===== src/rtl/mult_div_pkg.sv =====
// Shared constants and state encoding for the mult/div HI/LO stage.
package mult_div_pkg;
  localparam int WORD      = 32;
  localparam int DIV_STEPS = 32;
  localparam int CNT_W     = $clog2(DIV_STEPS);

  typedef enum logic [1:0] {IDLE, MUL_WAIT, DIV_RUN, DIV_FIX} state_t;
endpackage


===== src/rtl/hilo_ctrl_div_core.sv =====
// Restoring signed divider: magnitude load, one shift/subtract step per cycle, sign-fixed results.
module div_core
  import mult_div_pkg::*;
(
  input  logic            clk,
  input  logic            reset,
  input  logic            load,
  input  logic            step,
  input  logic [WORD-1:0] a,
  input  logic [WORD-1:0] b,
  output logic [WORD-1:0] quo,
  output logic [WORD-1:0] rem
);
  logic [WORD-1:0] q_r, r_r, d_r;
  logic            neg_q, neg_r;
  logic [WORD:0]   shifted, trial;

  // One extra bit keeps the trial sign valid when |b| is 2^31.
  assign shifted = {r_r, q_r[WORD-1]};
  assign trial   = shifted - {1'b0, d_r};

  always_ff @(posedge clk or negedge reset) begin
    if (!reset) begin
      q_r   <= '0;
      r_r   <= '0;
      d_r   <= '0;
      neg_q <= 1'b0;
      neg_r <= 1'b0;
    end else if (load) begin
      q_r   <= a[WORD-1] ? -a : a;
      d_r   <= b[WORD-1] ? -b : b;
      r_r   <= '0;
      neg_r <= a[WORD-1];
      neg_q <= a[WORD-1] ^ b[WORD-1];
    end else if (step) begin
      q_r <= {q_r[WORD-2:0], ~trial[WORD]};
      r_r <= trial[WORD] ? shifted[WORD-1:0] : trial[WORD-1:0];
    end
  end

  assign quo = neg_q ? -q_r : q_r;
  assign rem = neg_r ? -r_r : r_r;
endmodule


===== src/rtl/hilo_ctrl.sv =====
// Mult/div control and HI/LO registers; multiplier is external, divider is the div_core iterator.
module hilo_ctrl
  import mult_div_pkg::*;
#(
  parameter int WIDTH    = 32,
  parameter int MULT_LAT = 2
) (
  input  logic             clk,
  input  logic             reset,
  input  logic             op_mult,
  input  logic             op_div,
  input  logic [WIDTH-1:0] a,
  input  logic [WIDTH-1:0] b,
  input  logic             mthi,
  input  logic             mtlo,
  input  logic [WIDTH-1:0] wdata,
  output logic [WIDTH-1:0] mul_a,
  output logic [WIDTH-1:0] mul_b,
  input  logic [WIDTH-1:0] mul_hi,
  input  logic [WIDTH-1:0] mul_low,
  output logic [WIDTH-1:0] hi,
  output logic [WIDTH-1:0] low,
  output logic             busy,
  output logic             done,
  output logic             div_zero
);
  localparam int CW = (MULT_LAT >= DIV_STEPS) ? $clog2(MULT_LAT + 1) : CNT_W;

  state_t           state, state_n;
  logic [CW-1:0]    cnt;
  logic             dz_pend;
  logic             take_mul, take_div, take_dz, wr_hi, wr_lo, mul_wr, div_step, div_wr;
  logic [WIDTH-1:0] quo, rem;
  logic             b_zero, mul_last, div_last;

  assign b_zero   = (b == '0);
  assign mul_last = (cnt == CW'(MULT_LAT));
  assign div_last = (cnt == CW'(DIV_STEPS - 1));

  always_ff @(posedge clk or negedge reset) begin
    if (!reset) state <= IDLE;
    else        state <= state_n;
  end

  always_comb begin
    state_n = state;
    case (state)
      IDLE:     if (op_mult) state_n = MUL_WAIT;
                else if (op_div && !b_zero) state_n = DIV_RUN;
      MUL_WAIT: if (mul_last) state_n = IDLE;
      DIV_RUN:  if (div_last) state_n = DIV_FIX;
      DIV_FIX:  state_n = IDLE;
      default:  state_n = IDLE;
    endcase
  end

  always_comb begin
    take_mul = 1'b0;
    take_div = 1'b0;
    take_dz  = 1'b0;
    wr_hi    = 1'b0;
    wr_lo    = 1'b0;
    mul_wr   = 1'b0;
    div_step = 1'b0;
    div_wr   = 1'b0;
    case (state)
      IDLE: begin
        take_mul = op_mult;
        take_div = !op_mult && op_div && !b_zero;
        take_dz  = !op_mult && op_div && b_zero;
        wr_hi    = !op_mult && !op_div && mthi;
        wr_lo    = !op_mult && !op_div && mtlo;
      end
      MUL_WAIT: mul_wr   = mul_last;
      DIV_RUN:  div_step = 1'b1;
      DIV_FIX:  div_wr   = 1'b1;
      default: ;
    endcase
  end

  assign busy = (state != IDLE);

  always_ff @(posedge clk or negedge reset) begin
    if (!reset) begin
      cnt      <= '0;
      dz_pend  <= 1'b0;
      done     <= 1'b0;
      div_zero <= 1'b0;
      mul_a    <= '0;
      mul_b    <= '0;
      hi       <= '0;
      low      <= '0;
    end else begin
      dz_pend <= take_dz;
      done    <= mul_wr | div_wr | dz_pend;
      if (take_mul) begin
        mul_a <= a;
        mul_b <= b;
        cnt   <= CW'(1);
      end else if (take_div) begin
        cnt <= '0;
      end else if (state == MUL_WAIT || state == DIV_RUN) begin
        cnt <= cnt + 1'b1;
      end
      if (take_dz)                  div_zero <= 1'b1;
      else if (take_mul || take_div) div_zero <= 1'b0;
      // Multiplier port words arrive swapped: mul_low carries the upper product half.
      if (mul_wr) begin
        hi  <= mul_low;
        low <= mul_hi;
      end else if (div_wr) begin
        hi  <= rem;
        low <= quo;
      end else begin
        if (wr_hi) hi  <= wdata;
        if (wr_lo) low <= wdata;
      end
    end
  end

  div_core u_div (
    .clk   (clk),
    .reset (reset),
    .load  (take_div),
    .step  (div_step),
    .a     (a),
    .b     (b),
    .quo   (quo),
    .rem   (rem)
  );
endmodule


===== config.mk =====
export PLATFORM = asap7
export DESIGN_NAME = hilo_ctrl
export DESIGN_NICKNAME = d
export VERILOG_FILES = /design/src/rtl/mult_div_pkg.sv /design/src/rtl/hilo_ctrl_div_core.sv /design/src/rtl/hilo_ctrl.sv
export SDC_FILE = /design/constraint.sdc
export NUM_CORES = 1
export LEC_CHECK = 0
export CAP_MARGIN = 30
export CORE_MARGIN = 1
export CORE_UTILIZATION = 55
export CORNER = BC
export DETAILED_ROUTE_END_ITERATION = 10
export DONT_BUFFER_PORTS = 1
export GPL_TIMING_DRIVEN = 0
export HOLD_SLACK_MARGIN = 3.0
export PLACE_DENSITY_LB_ADDON = 0.08
export SLEW_MARGIN = 20
export SYNTH_ARGS = -nofsm -noshare
export SYNTH_HDL_FRONTEND = slang
export SYNTH_HIERARCHICAL = 1
export SYNTH_MINIMUM_KEEP_SIZE = 0
export SYNTH_SLANG_ARGS = --single-unit

===== constraint.sdc =====
# times in ps, capacitances in fF
create_clock -name clk -period 420 [get_ports clk]
set_input_delay 42 -clock clk [delete_from_list [all_inputs] [get_ports clk]]
set_output_delay 42 -clock clk [all_outputs]
set_load 10 [all_outputs]

==> flow_summary.toml <==
[status]
status = "completed"

[detailed_routing]
m4_wirelength_um = 1310
drc_errors = 0
wl_m2_um = 2510
dr_wl_m3_um = 3530
dr.pass1.iters = 4
drt-total-wl_um = 7550
viasPerCell = 8.25
wire_per_inst_um = 2.93
vias = 21200
antenna_left = 0
dr.first_iter.drc_count = 531

[pwr]
ir_drop_mv = 14.1
powerDensity_nw_per_um2 = 24800
leakagePower_nw = 168
fin_total_pwr_mw = 7.37

[yosys]
synth_xor_area_frac = 0.106
synth_compound_area_frac = 0.253
yosys_most_used_dff = "DFFASRHQNx1"
avgSynthCellArea_um2 = 0.133
yosys.area_share.simple = 0.216
synth-seq-area-share = 0.341
synth_comb_area_leader = "compound AO/OA/AOI/OAI gates"
synthesis.area_um2 = 263
synth_cells = 1977
yosysUniqueCellTypes = 47
synth_seq_cells = 236
synth-adder-area-share = 0.00877
ys_warn_count = 33
synth-async-reset-ratio = 1.00

[worst_setup_path]
endpoint_kind = "flop"
cp_max_fo = 5
worst-path-buf-inv = 0
required_ps = 471
cpMostUsedCell = "AND5x2"
worstSetupPathType = "flop to flop"
path_cells = "AND5x2 -> AND5x2 -> AND5x2 -> AND5x1 -> AND3x2 -> AND3x1 -> AND4x1 -> AO21x1 -> XNOR2x1 -> AO221x1 -> OA21x2 -> OA21x2"
arrival_ps = 445
timing.rr.start = "u_div/q_r[3]"
cpPeakStageDelay_ps = 59
crit_family = "simple AND/OR/NAND/NOR gates"
cp-startpoint = "u_div/q_r[3]"
startpoint_type = "flop"
slowest_stage = "DFFASRHQNx1"

[clocking]
cts.sink_count = 236
insertion_delay_ps = 66
cts_buffers = 15
cts_buffer_depth = 3
cts_post_setup_buffers_inserted = 0
cts_tree = "done"
clock-root-buffer = "BUFx8"
path_clk_slew_ps = 14
cts_hold_repair.buffers = 171
cts-htree-levels = 1

[finish]
drive_above_1_share = 0.403
multiInputGateArea_um2 = 153
nets = 2575
layout_commonest_cell = "BUFx2"
syn2layout_area_growth_pct = 13.0
final_cell_mix = "BUFx2, DFFASRHQNx1, TIEHIx1"
seq_area_um2 = 89.5
n_fill_cell = 2554
n_antenna_cell = 0

[timing]
drv_slew = 0
max_clock_freq_mhz = 2530
finalSetupTns_ps = 0
slew_headroom = 0.409
setup_viol = 0
finalWorstPathRequiredPeriod_ps = 395
fin_skew_ps = 6.12
finalCritPeriodShare = 0.940
worst_pin_slew_ps = 189
rsz0062_at_grt = "no"
final_hold_viol_count = 0

[global_route]
grt_max_degree = 205
grt_pass1_wl_um = 10900
grt_pass1_vias = 18300
grt_overflow = 0
grtUsageTotal = 0.155

[floorplan]
dieArea_um2 = 569
core_um2 = 471
start_util = 0.558
rows = 80
die_x_um = 23.9
pin_count = 297
chipHeight_um = 23.9

[placed_design]
dp_hpwl_um = 5740
gp_congestion = 0.632
port_buffers = 0

[worst_hold_path]
hp-class = "input pin to flop"
min-delay-start = "b[11]"

[flow_run]
drv_cap = 0
synth_stat cells (3+ instances only):
cell         number  area [um2]
BUFx3             8       0.700
XNOR2x2         130        20.8
AOI21x1          17        1.98
AND4x1           40        4.08
OR5x1            12        1.40
OA21x2          197        20.1
OR3x1            30        2.62
OAI22x1           4       0.583
AND5x1            5       0.583
OA31x2            3       0.656
OR3x4             4       0.525
NAND2x1         186        16.3
MAJx2            16        2.10
AO22x1           13        1.71
OAI21x1          22        2.57
AO21x1          157        13.7
AOI211x1          8        1.40
NOR2x1           37        3.24
OR2x2            23        2.01
XOR2x2           42        6.74
BUFx6f           10        1.46
AOI221x1          3       0.612
NAND3x1           8        1.28
DFFASRHQNx1     236        89.5
OR4x1            17        1.74
INVx1           214        9.36
AO221x1          93        13.6
AO31x2            5        1.17
AND5x2            4        1.17
AO32x1           19        2.22
AND3x1           75        6.56
AND2x2          164        14.3
OA211x2          43        5.02
NOR3x1            3       0.481
BUFx2           112        8.16
per-stage QoR:
stage | cell area, um2 | instances | hold WS [ps] | setup WS [ps] | util
finish | 297 | 2574 | 4.76 | 25.4 | 0.630
global placement | 278 | 2371 | 33.1 | 29.8 | 0.589
global route | 297 | 2574 | 3.00 | 16.5 | 0.630
floorplan | 273 | 2211 | 25.1 | 50.6 | -
detailed placement | 278 | 2371 | 32.9 | 28.0 | 0.589
CTS | 296 | 2565 | 3.03 | 25.2 | 0.627
path summary, 6_finish.rpt:
check	endpoint	slack (ps)	depth (start not counted)
setup / recovery	low[31]	25	12
hold / removal	u_div/d_r[11]	5	3
setup reg to reg	low[31]	25	12
hold reg to reg	done	43	2
max in group asynchronous	mul_a[24]	275	5
min in group asynchronous	hi[7]	8	3
metal layers:
layer / vias up / global-route usage
M1: 7437 / -
M4: 201 / 0.0532
M5: 2 / 0.0262
M2: 11600 / 0.377
M3: 2018 / 0.305
M7: - / 0
M6: 0 / 0
state kept, by name, indices dropped and copies added (netlist names):
register	cells
mul_b	32
mul_a	32
done	1
u_div/r_r	32
u_div/d_r	32
dz_pend	1
u_div/neg_q	1
u_div/neg_r	1
hi	32
low	32
state	2
cnt	5
u_div/q_r	32
div_zero	1
logic make-up (layout without fill, tap and decap cells):
kind of cell | count (synthesis) | in the layout
simple gates | 612 | 612
xor+xnor | 174 | 174
other cells | 2 | 236
flops | 236 | 236
fa+ha+maj | 17 | 17
buf+inv | 345 | 548
compound gates | 591 | 591
cell type report:
type / instances / share of cell area
clock inverter: 5 / 0.00157
timing repair buffer: 180 / 0.0462
sequential: 236 / 0.301
inverter: 215 / 0.0317
buffer: 130 / 0.0348
clock buffer: 18 / 0.0167
tie: 236 / 0.0348
tap: 160 / 0.0157
multi-input combinational: 1394 / 0.517
tightest hold or removal path, cell delays in order:
cell     delay [ps]
AND3x1           16
OAI21x1           9
OA21x2           13
where the power goes:
part           internal, mW  switching [mW]  total (mW)  leakage (nW)
logic                  2.12            2.80        4.93           135
registers              1.42           0.369        1.79          27.5
clock network         0.338           0.315       0.653          5.26
No activity file was read; power rests on OpenSTA's default activity.
